$ cat src/rtl/cpu_pkg.sv
// Shared CPU definitions: datapath width, fetch FSM states and RV32I decode constants.
// The fetch unit and control unit both import this package.
package cpu_pkg;

  localparam int XLEN = 32;

  // addi x0, x0, 0: the CU treats this as a no-op while no live instruction is in I.
  localparam logic [XLEN-1:0] NOP_INSTR = 32'h0000_0013;

  typedef enum logic [1:0] {
    FETCH = 2'd0,
    WAIT  = 2'd1,
    EXEC  = 2'd2
  } fetch_state_t;

  localparam logic [6:0] OPC_LUI      = 7'b0110111;
  localparam logic [6:0] OPC_AUIPC    = 7'b0010111;
  localparam logic [6:0] OPC_JAL      = 7'b1101111;
  localparam logic [6:0] OPC_JALR     = 7'b1100111;
  localparam logic [6:0] OPC_BRANCH   = 7'b1100011;
  localparam logic [6:0] OPC_LOAD     = 7'b0000011;
  localparam logic [6:0] OPC_STORE    = 7'b0100011;
  localparam logic [6:0] OPC_OP_IMM   = 7'b0010011;
  localparam logic [6:0] OPC_OP       = 7'b0110011;
  localparam logic [6:0] OPC_MISC_MEM = 7'b0001111;
  localparam logic [6:0] OPC_SYSTEM   = 7'b1110011;

  localparam logic [2:0] F3_BEQ  = 3'b000;
  localparam logic [2:0] F3_BNE  = 3'b001;
  localparam logic [2:0] F3_BLT  = 3'b100;
  localparam logic [2:0] F3_BGE  = 3'b101;
  localparam logic [2:0] F3_BLTU = 3'b110;
  localparam logic [2:0] F3_BGEU = 3'b111;

  localparam logic [2:0] F3_ADD  = 3'b000;
  localparam logic [2:0] F3_SLL  = 3'b001;
  localparam logic [2:0] F3_SLT  = 3'b010;
  localparam logic [2:0] F3_SLTU = 3'b011;
  localparam logic [2:0] F3_XOR  = 3'b100;
  localparam logic [2:0] F3_SR   = 3'b101;
  localparam logic [2:0] F3_OR   = 3'b110;
  localparam logic [2:0] F3_AND  = 3'b111;

  function automatic logic [6:0] opcode_of(input logic [XLEN-1:0] instr);
    return instr[6:0];
  endfunction

endpackage

$ cat src/rtl/pc_next.sv
// Next-PC selection: sequential PC+4 (wrapping) or the ALU branch target,
// forced to a word boundary because misaligned targets are not trapped.
module pc_next
  import cpu_pkg::*;
(
  input  logic [XLEN-1:0] pc,
  input  logic            PCSel,
  input  logic [XLEN-1:0] ALUout,
  output logic [XLEN-1:0] next_pc
);

  always_comb begin
    next_pc = pc + 32'd4;
    if (PCSel) begin
      next_pc = ALUout & ~32'h0000_0003;
    end
  end

endmodule

$ cat src/rtl/fetch_unit.sv
// Instruction-fetch sequencer: requests a word, latches it into I for the CU,
// holds it for EXEC_CYCLES cycles (EXEC_CYCLES must be 1..15), then advances the PC.
module fetch_unit
  import cpu_pkg::*;
#(
  parameter logic [XLEN-1:0] RESET_PC    = 32'h0000_0000,
  parameter int              EXEC_CYCLES = 3
) (
  input  logic            clk,
  input  logic            rst_n,
  input  logic            PCSel,
  input  logic [XLEN-1:0] ALUout,
  input  logic            stall,
  output logic            imem_req,
  output logic [XLEN-1:0] imem_addr,
  input  logic            imem_ready,
  input  logic            imem_rvalid,
  input  logic [XLEN-1:0] imem_rdata,
  output logic [XLEN-1:0] I,
  output logic [XLEN-1:0] PC,
  output logic            inst_valid
);

  localparam logic [3:0] CNT_LOAD = 4'(EXEC_CYCLES - 1);

  fetch_state_t    state;
  logic [XLEN-1:0] pc;
  logic [XLEN-1:0] next_pc;
  logic [3:0]      cnt;

  pc_next u_pc_next (
    .pc      (pc),
    .PCSel   (PCSel),
    .ALUout  (ALUout),
    .next_pc (next_pc)
  );

  // pc only changes when leaving EXEC, so the address is stable for all of FETCH.
  assign imem_addr = pc;

  // imem_req is registered, so the very first FETCH after reset spends one extra
  // cycle raising it; every later FETCH gets it on the edge that leaves EXEC.
  always_ff @(posedge clk or negedge rst_n) begin
    if (!rst_n) begin
      state      <= FETCH;
      pc         <= RESET_PC;
      PC         <= RESET_PC;
      cnt        <= 4'd0;
      imem_req   <= 1'b0;
      I          <= NOP_INSTR;
      inst_valid <= 1'b0;
    end else begin
      case (state)
        FETCH: begin
          if (imem_req && imem_ready) begin
            imem_req <= 1'b0;
            state    <= WAIT;
          end else begin
            imem_req <= 1'b1;
          end
        end

        WAIT: begin
          if (imem_rvalid) begin
            I          <= imem_rdata;
            PC         <= pc;
            inst_valid <= 1'b1;
            cnt        <= CNT_LOAD;
            state      <= EXEC;
          end
        end

        EXEC: begin
          if (!stall) begin
            if (cnt != 4'd0) begin
              cnt <= cnt - 4'd1;
            end else begin
              pc         <= next_pc;
              inst_valid <= 1'b0;
              imem_req   <= 1'b1;
              state      <= FETCH;
            end
          end
        end

        default: begin
          imem_req <= 1'b0;
          state    <= FETCH;
        end
      endcase
    end
  end

endmodule

$ cat config.mk
export PLATFORM = ihp-sg13g2
export DESIGN_NAME = fetch_unit
export DESIGN_NICKNAME = d
export VERILOG_FILES = /design/src/rtl/cpu_pkg.sv /design/src/rtl/pc_next.sv /design/src/rtl/fetch_unit.sv
export SDC_FILE = /design/constraint.sdc
export NUM_CORES = 1
export LEC_CHECK = 0
export BUFFER_PORTS_ARGS = -buffer_cell sg13g2_buf_2
export CORE_ASPECT_RATIO = 1.2
export CORE_UTILIZATION = 36
export CTS_BUF_LIST = sg13g2_buf_8
export CTS_CLUSTER_DIAMETER = 80
export DETAILED_ROUTE_END_ITERATION = 6
export GPL_ROUTABILITY_DRIVEN = 1
export PLACE_DENSITY = 0.62
export SKIP_CTS_REPAIR_TIMING = 1
export SLEW_MARGIN = 30
export SYNTH_ARGS = -nofsm -noshare
export SYNTH_HDL_FRONTEND = slang
export SYNTH_SLANG_ARGS = --single-unit
$ cat constraint.sdc
create_clock -name clk -period 3.1 [get_ports clk]
set_clock_uncertainty 0.15 [all_clocks]
set_input_delay 0.62 -clock clk [delete_from_list [all_inputs] [get_ports clk]]
set_output_delay 0.62 -clock clk [all_outputs]
set_load 0.005 [all_outputs]
==> run metrics, run 1 <==
overall die area approximately 36000 sq um; Clk pin slew, worst setup/hold paths ~30 ps; die boundary width ~180 um; final setup violation count 0; global-route wire length before repair between 30000 and 40000 um; Comb pwr share 0.220; area share of the largest cell type after synthesis 0.564; maximum operating frequency 532 MHz; initial antenna violation count 0; hold path startpoint cnt[3]; routability congestion estimate from global placement between 0.5 and 0.6; Max Fanout on Critical Path 8; commonest cells after routing, fill and taps aside 161 x sg13g2_buf_2, 100 x sg13g2_dfrbpq_1, 61 x sg13g2_mux2_1; cells on worst reg2reg path 7; proportion of synthesized chip area in sequential cells 0.564; remaining antenna violation count after routing 0; critical path required time 3070 ps; Place WS roughly 900 ps; non-filler instance count after layout 657; count of pins on the block boundary ~170; clock latency on the worst-skew pair roughly 230 ps; crit path launch type input port; overall via count from detail_route ~4100; number of warnings printed during yosys synthesis 1; combined area of the multi-input logic cells about 3300 sq um; Design Area, Final around 11000 sq um; transition at the pin with the smallest max-transition slack 458 ps; Num CTS Buffers 17; Longest Clk Path Bufs 2; CTS tree built; launch instance of the worst register-to-register path state[1]; Final Hold Fails 0; final global-route overflow total 0; gate count of the mapped netlist roughly 450; Clock Root Buffer sg13g2_buf_8; RSZ-0062 raised after global routing false; Max-slew headroom 0.817; share of cells above drive strength 1 0.282; Filler cells between 1000 and 1500; CTS Sinks 100; Leakage 863 nW; worst-case hold slack roughly 130 ps; Final Max Slew Viols 0; number of diodes 0; Min-Delay Path Class reg2reg; Internal Pwr Total 3.29 mW; synthesis-stage register bit count 100; post-DP HPWL approximately 16000 um; initial drt markers around 220; pins over their fanout limit 1; worst hold path cell count 2; sequential share of power 0.603; synth-to-layout area growth 22.9%; area post-placement 10200 sq um; maximum number of pins on one net before global-route repair 17; global-route usage over all layers 0.0750; reg-to-reg setup timing slack roughly 1300 ps; via count of the first global-routing pass 4252; Final Util 0.455; Main synth FF type sg13g2_dfrbpq_1; Worst setup EP type flip-flop; most frequent standard cell in the layout excluding fill and tap cells sg13g2_buf_2; total DRC errors in the routed layout 0; Core Footprint around 23000 sq um; CTS HTree Levels 4; final critical delay including setup and external delays about 1900 ps; status finished with violations; # placed instances 628; clock power share 0.177; number of tap instances 0; CP Class in2reg; average vias per placed instance around 6.2; num rows between 40 and 50; endpoint of the worst hold path cnt[3]; flip-flop and latch area slightly below 5000 sq um; post-synthesis area per instance between 15 and 20 sq um; Reg2Reg Capture Point imem_addr[20]; Final Net Count ~720; violated checks max-fanout violations; total net switching power 945 uW; total wire length after detailed routing around 20000 um; arrival time of data at the critical path endpoint 1840 ps; Initial Utilization 0.370; average wire length per cell after detail routing between 30 and 40 um; # port buffers around 160; Power Dens Cells a little under 400 nW/um^2; dominant cells by area after synthesis sg13g2_dfrbpq_1 56%, sg13g2_mux2_1 13%, sg13g2_o21ai_1 4.1%, sg13g2_nor2_1 2.8%, sg13g2_buf_1 2.5%; final sum of negative setup slack 0 ps; number of library cell types mapped by synthesis 32; final worst-path cycle share 0.606; count of max-cap constraint violations 0; 1st-pass router iterations 4; cell taking the most area after synthesis sg13g2_dfrbpq_1; Power, Total roughly 4.2 mW; Final Worst Setup Slack 1220 ps; post-synthesis instance area 8680 sq um; switching share of power 0.223; die height 205 um; peak supply drop around 0.0050 V
worst max path at each step:
| stage | startpoint | to | slack, ps | cells past startpoint |
|---|---|---|---|---|
| 2_1_floorplan | PCSel | imem_addr[30] | 1480 | 5 |
| 3_3_place_gp | imem_rvalid | I[13] | 1000 | 6 |
| 3_5_place_dp | imem_rvalid | I[14] | 920 | 6 |
| 4_1_cts | imem_rvalid | I[12] | 1200 | 6 |
| 5_1_grt | imem_rvalid | I[10] | 1110 | 6 |
| 6_report | imem_rvalid | I[12] | 1220 | 6 |
area by class of cell:
class,instances,share of cell area
tie,4,0.00272
clock inverter,12,0.00612
clock buffer,17,0.0376
timing repair buffer,210,0.170
sequential,100,0.459
multi-input combinational,288,0.311
inverter,26,0.0133
kinds of logic (layout without fill, tap and decap cells):
logic type / after synthesis / after routing / synth area share
flip-flops: 100 / 100 / 0.564
other: 1 / 4 / 0.000836
buffers and inverters: 65 / 265 / 0.0531
AND/OR/NAND/NOR: 143 / 143 / 0.157
AO/OA/AOI/OAI: 84 / 84 / 0.0975
multiplexers: 61 / 61 / 0.127
registers in the layout, indices dropped and copies added (netlist names):
signal and flops:
imem_addr 30, state 2, I 32, imem_req 1, PC 30, inst_valid 1, cnt 4
cells in the mapped netlist, types with 2 or more instances:
library cell,number
sg13g2_nor2_1,33
sg13g2_inv_1,26
sg13g2_a22oi_1,16
sg13g2_a221oi_1,7
sg13g2_mux2_1,61
sg13g2_o21ai_1,39
sg13g2_nand2_1,16
sg13g2_nor4_1,9
sg13g2_nand3b_1,5
sg13g2_nor2b_1,3
sg13g2_nor3_1,13
sg13g2_and2_1,2
sg13g2_nor4_2,2
sg13g2_buf_1,30
sg13g2_nor3_2,3
sg13g2_a21o_1,5
sg13g2_buf_2,7
sg13g2_a21oi_1,17
sg13g2_and4_1,4
sg13g2_dfrbpq_1,100
sg13g2_nand2b_1,8
sg13g2_and3_1,3
sg13g2_or2_1,4
sg13g2_nand3_1,19
sg13g2_nand4_1,15
worst max-delay path: stages:
cell,delay [ps]
sg13g2_buf_2,60
sg13g2_nand2_1,100
sg13g2_nor2_1,360
sg13g2_buf_1,240
sg13g2_buf_1,250
sg13g2_mux2_1,210
power by group through the flow:
| stage | Combinational, mW | Clock (mW) | Sequential, mW |
|---|---|---|---|
| 3_3_place_gp | 0.934 | 0 | 2.56 |
| 4_1_cts | 0.951 | 0.766 | 2.56 |
| 5_1_grt | 1.03 | 0.812 | 2.60 |
| 6_report | 0.933 | 0.750 | 2.56 |
| 2_1_floorplan | 0.489 | 0 | 2.51 |
| 3_5_place_dp | 0.942 | 0 | 2.57 |
per-layer routing:
layer   routed length (um)  track usage
Metal2               10400        0.184
Metal5                  18            0
Metal4                 392      0.00111
Metal3                9590        0.121
(Power assumes the default switching activity.)
==> run 2, diff against run 1 <==
--- a/config.mk
+++ b/config.mk
@@ -12,7 +12,7 @@
 export CTS_CLUSTER_DIAMETER = 80
 export DETAILED_ROUTE_END_ITERATION = 6
 export GPL_ROUTABILITY_DRIVEN = 1
-export PLACE_DENSITY = 0.62
+export PLACE_DENSITY = 0.64
 export SKIP_CTS_REPAIR_TIMING = 1
 export SLEW_MARGIN = 30
 export SYNTH_ARGS = -nofsm -noshare
==> constraint.sdc (replaced) <==
create_clock -name clk -period 1.59 [get_ports clk]
set_clock_uncertainty 0.15 [all_clocks]
set_input_delay 0.318 -clock clk [delete_from_list [all_inputs] [get_ports clk]]
set_output_delay 0.318 -clock clk [all_outputs]
set_load 0.005 [all_outputs]
==> run 2 against run 1 <==
Against the previous run: the flow still finishes with violations (max-fanout violations); via count up 2.2%; wire length up 2.5%; combinational power up 110%; register-to-register slack worse by 1200 ps; hold slack worse by 57 ps; critical path depth up 1; largest power group unchanged; highest routed layer unchanged.
==> run metrics, run 2 (same netlist as run 1, synthesis figures left out) <==
status finished with violations; violated checks max-fanout violations; crit path launch type flip-flop; global-route wire length before repair 31300 um (+1.6%); Clock Root Buffer sg13g2_buf_8; switching share of power 0.222 (-0.000842); count of pins on the block boundary 168 (unchanged); transition at the pin with the smallest max-transition slack 278 ps (-179 ps); most frequent standard cell in the layout excluding fill and tap cells sg13g2_buf_2; post-DP HPWL 16900 um (+4.3%); overall die area 36300 sq um (unchanged); total DRC errors in the routed layout 0 (unchanged); RSZ-0062 raised after global routing false; worst-case hold slack 75.8 ps (-57.1 ps); Internal Pwr Total 6.49 mW (+97%); CTS tree built; total net switching power 1.85 mW (+96%); Final Net Count 757 (+5.6%); worst setup path startpoint cnt[0]; die height 205 um (unchanged); Final Util 0.471 (+0.0160); routability congestion estimate from global placement 0.512 (-3.8%); initial drt markers 357 (+64%); maximum number of pins on one net before global-route repair 17 (unchanged); final setup violation count 0 (unchanged); register bank with the most flops I; Final Max Slew Viols 0 (unchanged); reg-to-reg setup timing slack 110 ps (-1170 ps); critical path required time 1530 ps (-1540 ps); Power Dens Cells 756 nW/um^2 (+90%); commonest cells after routing, fill and taps aside 173 x sg13g2_buf_2, 100 x sg13g2_dfrbpq_1, 72 x sg13g2_buf_1; Clk pin slew, worst setup/hold paths 30 ps (about the same); Power, Total 8.35 mW (+97%); Longest Clk Path Bufs 2 (unchanged); number of diodes 0 (unchanged); Leakage 844 nW (-2.2%); 1st-pass router iterations 4 (unchanged); final global-route overflow total 0 (unchanged); Min-Delay Path Class in2reg; Max Fanout on Critical Path 8 (unchanged); Reg2Reg Capture Point imem_addr[16]; count of max-cap constraint violations 0 (unchanged); worst hold path cell count 2 (unchanged); clock latency on the worst-skew pair 230 ps (about the same); overall via count from detail_route 4185 (+2.2%); sequential share of power 0.588 (-0.015); synth-to-layout area growth 27.2%; arrival time of data at the critical path endpoint 1420 ps (-420 ps); maximum operating frequency approximately 680 MHz; average wire length per cell after detail routing 29.9 um (-3.4%); global-route usage over all layers 0.0768 (+0.00177); launch instance of the worst register-to-register path cnt[0]; average vias per placed instance 6.00 (-3.6%); num rows 44 (unchanged); Worst setup EP type flip-flop; share of cells above drive strength 1 0.290 (+0.00823); hold path startpoint imem_rdata[0]; die boundary width 177 um (unchanged); Max-slew headroom 0.889 (+0.0715); via count of the first global-routing pass 4301 (+1.2%); final worst-path cycle share 0.931; max reg flops 32 (unchanged); peak supply drop 0.00772 V (+56%); initial antenna violation count 0 (unchanged); CTS HTree Levels 4 (unchanged); Final Hold Fails 0 (unchanged); # port buffers 161 (unchanged); Num CTS Buffers 17 (unchanged); Initial Utilization 0.370 (unchanged); CP Class reg2reg; remaining antenna violation count after routing 0 (unchanged); CTS Sinks 100 (unchanged); clock power share 0.172 (-0.005); total wire length after detailed routing 20900 um (+2.5%); endpoint of the worst hold path I[0]; Comb pwr share 0.240 (+0.020); Core Footprint 23500 sq um (unchanged); cells on worst reg2reg path 7 (unchanged); final critical delay including setup and external delays 1480 ps; number of tap instances 0 (unchanged); pins over their fanout limit 1 (unchanged); final sum of negative setup slack 0 ps (unchanged)
-- run 2: changes by cell type in the layout (fill, tap and decap cells not counted), sizes merged --
cell  previous run  this run
buf            227       267
-- run 2: final cells by class --
| class | instances | area, sq um |
|---|---|---|
| timing repair buffer | 250 | 2190 |
| clock buffer | 17 | 401 |
| multi-input combinational | 288 | 3320 |
| inverter | 26 | 142 |
| tie | 4 | 29.0 |
| clock inverter | 12 | 65.3 |
| sequential | 100 | 4900 |
| fill | 1376 | 12400 |
-- run 2: routing by layer --
layer   wire [um]  share of wire  global-route usage  vias to the layer above
Metal1          -              -                   -                     2171
Metal4        619          0.030            0.000124                        2
Metal2      10600           0.51               0.192                     1927
Metal5          4        0.00019                   0                        -
Metal3       9670           0.46               0.122                       85
-- run 2: stage by stage --
step | cell area [sq um] | setup slack, ps | std cells
global route | 11000 | 0.995 | 697
floorplan | 8710 | 201 | 457
global placement | 10500 | 144 | 661
finish | 11000 | 110 | 697
CTS | 11000 | 55.4 | 690
detailed placement | 10500 | 77.3 | 661
-- run 2: power by group through the flow --
| stage | logic [mW] | clock network (mW) | registers [mW] |
|---|---|---|---|
| after floorplan | 0.953 | 0 | 4.90 |
| after global placement | 2.00 | 0 | 4.90 |
| after detailed placement | 2.02 | 0 | 4.94 |
| after CTS | 2.04 | 1.48 | 4.91 |
| after global routing | 2.21 | 1.57 | 4.98 |
| final | 2.00 | 1.44 | 4.91 |
-- run 2: how the worst max path moves through the flow --
| stage | to | slack, ps | cells after the start |
|---|---|---|---|
| after detailed placement | imem_addr[15] | 80 | 5 |
| after global routing | imem_addr[18] | 1 | 5 |
| after floorplan | imem_addr[24] | 200 | 5 |
| after CTS | imem_addr[15] | 60 | 5 |
| final | imem_addr[16] | 110 | 7 |
| after global placement | imem_addr[26] | 140 | 5 |
-- run 2: worst max-delay path, stage by stage, from the launching register on --
cell	delay [ps]
sg13g2_dfrbpq_1	230
sg13g2_or4_1	270
sg13g2_nor3_2	120
sg13g2_buf_2	160
sg13g2_buf_1	190
sg13g2_nand3b_1	110
sg13g2_o21ai_1	50
sg13g2_a221oi_1	60
==> run 3, diff against run 2 <==
--- a/config.mk
+++ b/config.mk
@@ -5,14 +5,15 @@
 export SDC_FILE = /design/constraint.sdc
 export NUM_CORES = 1
 export LEC_CHECK = 0
+export ABC_AREA = 1
 export BUFFER_PORTS_ARGS = -buffer_cell sg13g2_buf_2
 export CORE_ASPECT_RATIO = 1.2
 export CORE_UTILIZATION = 36
 export CTS_BUF_LIST = sg13g2_buf_8
 export CTS_CLUSTER_DIAMETER = 80
+export CTS_CLUSTER_SIZE = 4
 export DETAILED_ROUTE_END_ITERATION = 6
-export GPL_ROUTABILITY_DRIVEN = 1
-export PLACE_DENSITY = 0.64
+export PLACE_DENSITY = 0.65
 export SKIP_CTS_REPAIR_TIMING = 1
 export SLEW_MARGIN = 30
 export SYNTH_ARGS = -nofsm -noshare
==> run 3 against run 2 <==
Against the previous run: the run ends with max-fanout violations, negative setup slack unresolved; flip-flop and latch count did not move; register-to-register slack got worse by 840 ps; worst setup slack got worse by 840 ps; combinational power grew 37%; critical path depth increased by 11; first-iteration DRC count down 36%; synthesized cell count up 2.9%; die area decreased by 3.8%; power increased by 13%.
==> run metrics, run 3 <==
most instantiated library cell after synthesis sg13g2_dfrbpq_1; average wire length per cell after detail routing 26.3 um (-12%); violated checks max-fanout violations, negative setup slack; post-DP HPWL 15700 um (-7.4%); number of warnings printed during yosys synthesis 1 (unchanged); Place WS -732 ps (-809 ps); sequential share of power 0.556 (-0.032); gate count of the mapped netlist 467 (+2.9%); register bank with the most flops I; CTS tree built; proportion of synthesized chip area in sequential cells 0.591 (+0.0273); Final Worst Setup Slack -734 ps (-845 ps); clock power share 0.152 (-0.020); Filler cells 1330 (-3.3%); final sum of negative setup slack -8280 ps (-8280 ps); Comb pwr share 0.292 (+0.052); final worst-path cycle share 1.46 (+0.531); Leakage 775 nW (-8.2%); number of diodes 0 (unchanged); CP Class reg2reg; Max Fanout on Critical Path 4 (-4); CTS HTree Levels 4 (unchanged); die boundary width 173 um (-1.9%); synth-to-layout area growth 33.4%; flip-flop and latch area 4900 sq um (about the same); worst-case hold slack 66.9 ps (-8.83 ps); Final Net Count 797 (+5.3%); CTS Sinks 100 (unchanged); num rows 43 (-2.3%); Final Max Slew Viols 0 (unchanged); number of tap instances 0 (unchanged); arrival time of data at the critical path endpoint 2280 ps (+860 ps); crit path launch type flip-flop; 1st-pass router iterations 4 (unchanged); post-synthesis area per instance 17.7 sq um (-7.3%); Internal Pwr Total 7.02 mW (+8.1%); Longest Clk Path Bufs 2 (unchanged); area share of the largest cell type after synthesis 0.591 (+0.0273); ranking of synthesized cells by instance count 100 x sg13g2_dfrbpq_1, 56 x sg13g2_inv_1, 56 x sg13g2_o21ai_1; total wire length after detailed routing 19400 um (-7.2%); initial drt markers 230 (-36%); final critical delay including setup and external delays 2320 ps (+845 ps); transition at the pin with the smallest max-transition slack 234 ps (-44.3 ps); Max-slew headroom 0.907 (+0.0177); commonest cells after routing, fill and taps aside 176 x sg13g2_buf_2, 98 x sg13g2_dfrbpq_1, 74 x sg13g2_buf_1; Power, Total 9.42 mW (+13%); via count of the first global-routing pass 4318 (+0.40%); maximum number of pins on one net before global-route repair 17 (unchanged); combined area of the multi-input logic cells 2920 sq um (-12%); Final Hold Fails 0 (unchanged); most frequent standard cell in the layout excluding fill and tap cells sg13g2_buf_2; max reg flops 32 (unchanged); dominant cells by area after synthesis sg13g2_dfrbpq_1 59%, sg13g2_mux2_1 6.6%, sg13g2_o21ai_1 6.1%, sg13g2_a21oi_1 5.7%, sg13g2_nor2_1 4.1%; Core Footprint 22400 sq um (-4.6%); average vias per placed instance 5.60 (-6.7%); number of library cell types mapped by synthesis 22 (-31%); switching share of power 0.255 (+0.0329); initial antenna violation count 0 (unchanged); post-synthesis instance area 8280 sq um (-4.6%); overall via count from detail_route 4128 (-1.4%); count of max-cap constraint violations 0 (unchanged); global-route wire length before repair 29600 um (-5.5%); Worst setup EP type flip-flop; count of pins on the block boundary 168 (unchanged); final global-route overflow total 0 (unchanged); Clock Root Buffer sg13g2_buf_8; RSZ-0062 raised after global routing true; routability congestion estimate from global placement 0.569 (+11%); # port buffers 161 (unchanged); remaining antenna violation count after routing 0 (unchanged); Final Util 0.494 (+0.0230); global-route usage over all layers 0.0751 (-0.00170); Initial Utilization 0.370 (about the same); status finished with violations; Min-Delay Path Class in2reg; final setup violation count 16 (+16); die height 201 um (-1.9%); total DRC errors in the routed layout 0 (unchanged); synthesis-stage register bit count 100 (unchanged); maximum operating frequency 430 MHz (-36%); share of cells above drive strength 1 0.307 (+0.0168); Power Dens Cells 853 nW/um^2 (+13%); pins over their fanout limit 1 (unchanged); total net switching power 2.40 mW (+30%); Clk pin slew, worst setup/hold paths 30 ps (about the same); Main synth FF type sg13g2_dfrbpq_1; Num CTS Buffers 17 (unchanged); peak supply drop 0.00977 V (+27%); cell taking the most area after synthesis sg13g2_dfrbpq_1; overall die area 34900 sq um (-3.8%); clock latency on the worst-skew pair 230 ps (about the same); critical path required time 1540 ps (about the same)
[run 3: cell count changes after synthesis, sizes merged, moves of 12 or more]
cell,before,now
a21oi,17,52
buf,39,27
a21o,5,17
o21ai,39,56
inv,26,56
nor2,34,47
mux2,61,30
nand2,16,35
[run 3: worst max-delay path, stage by stage, from the launching register on]
cell	delay [ps]
sg13g2_dfrbpq_2	190
sg13g2_nand3_1	120
sg13g2_nor3_2	100
sg13g2_nand4_1	170
sg13g2_nor3_2	150
sg13g2_nand4_1	120
sg13g2_buf_2	110
sg13g2_nor3_2	100
sg13g2_nand4_1	110
sg13g2_buf_4	110
sg13g2_nor3_2	80
sg13g2_nand4_1	160
sg13g2_buf_1	120
sg13g2_nor2_2	90
sg13g2_buf_1	90
sg13g2_nand3_1	60
sg13g2_nand3b_1	60
sg13g2_nand2b_1	70
sg13g2_o21ai_1	40
[run 3: path summary, 6_finish.rpt]
check                              start             to  slack, ps  cells past startpoint
max reg2reg                 imem_addr[3]  imem_addr[30]       -730                     18
min reg2reg                       cnt[3]         cnt[3]        120                      2
max in group asynchronous          rst_n  imem_addr[25]        710                      4
min                        imem_rdata[4]           I[4]         70                      2
min in group asynchronous          rst_n          I[16]        210                      1
max                         imem_addr[3]  imem_addr[30]       -730                     18
[run 3: per-stage QoR]
stage | instance area [sq um] | cells
final | 11100 | 737
after global routing | 11100 | 737
after CTS | 10900 | 725
after detailed placement | 10400 | 696
after global placement | 10400 | 696
after floorplan | 8310 | 470
[run 3: area by class of cell]
| type | instances | share of cell area |
|---|---|---|
| flip-flops and latches | 100 | 0.444 |
| inverters | 56 | 0.0276 |
| multi-input cells | 283 | 0.264 |
| tie cells | 4 | 0.00263 |
| clock inverters | 12 | 0.00591 |
| clock buffers | 17 | 0.0363 |
| repair buffers | 265 | 0.220 |
[run 3: cells by family after synthesis]
kind of cell | Yosys count | share of synthesized area
AO/OA/AOI/OAI | 132 | 0.154
XOR/XNOR | 9 | 0.0158
buffers and inverters | 83 | 0.0607
flip-flops | 100 | 0.591
multiplexers | 30 | 0.0657
other | 1 | 0.000876
AND/OR/NAND/NOR | 112 | 0.112
[run 3: layer usage]
| metal | GRT usage | wire (um) |
|---|---|---|
| Metal2 | 0.183 | 9920 |
| Metal3 | 0.125 | 9060 |
| Metal4 | 0 | 374 |
| Metal5 | 0 | 0 |
[run 3: power by group through the flow]
stage	logic (mW)	clock network [mW]	registers (mW)
2_1_floorplan	1.24	0	5.22
3_3_place_gp	2.70	0	5.23
3_5_place_dp	2.73	0	5.27
4_1_cts	2.76	1.49	5.24
5_1_grt	3.07	1.58	5.33
6_report	2.75	1.43	5.24
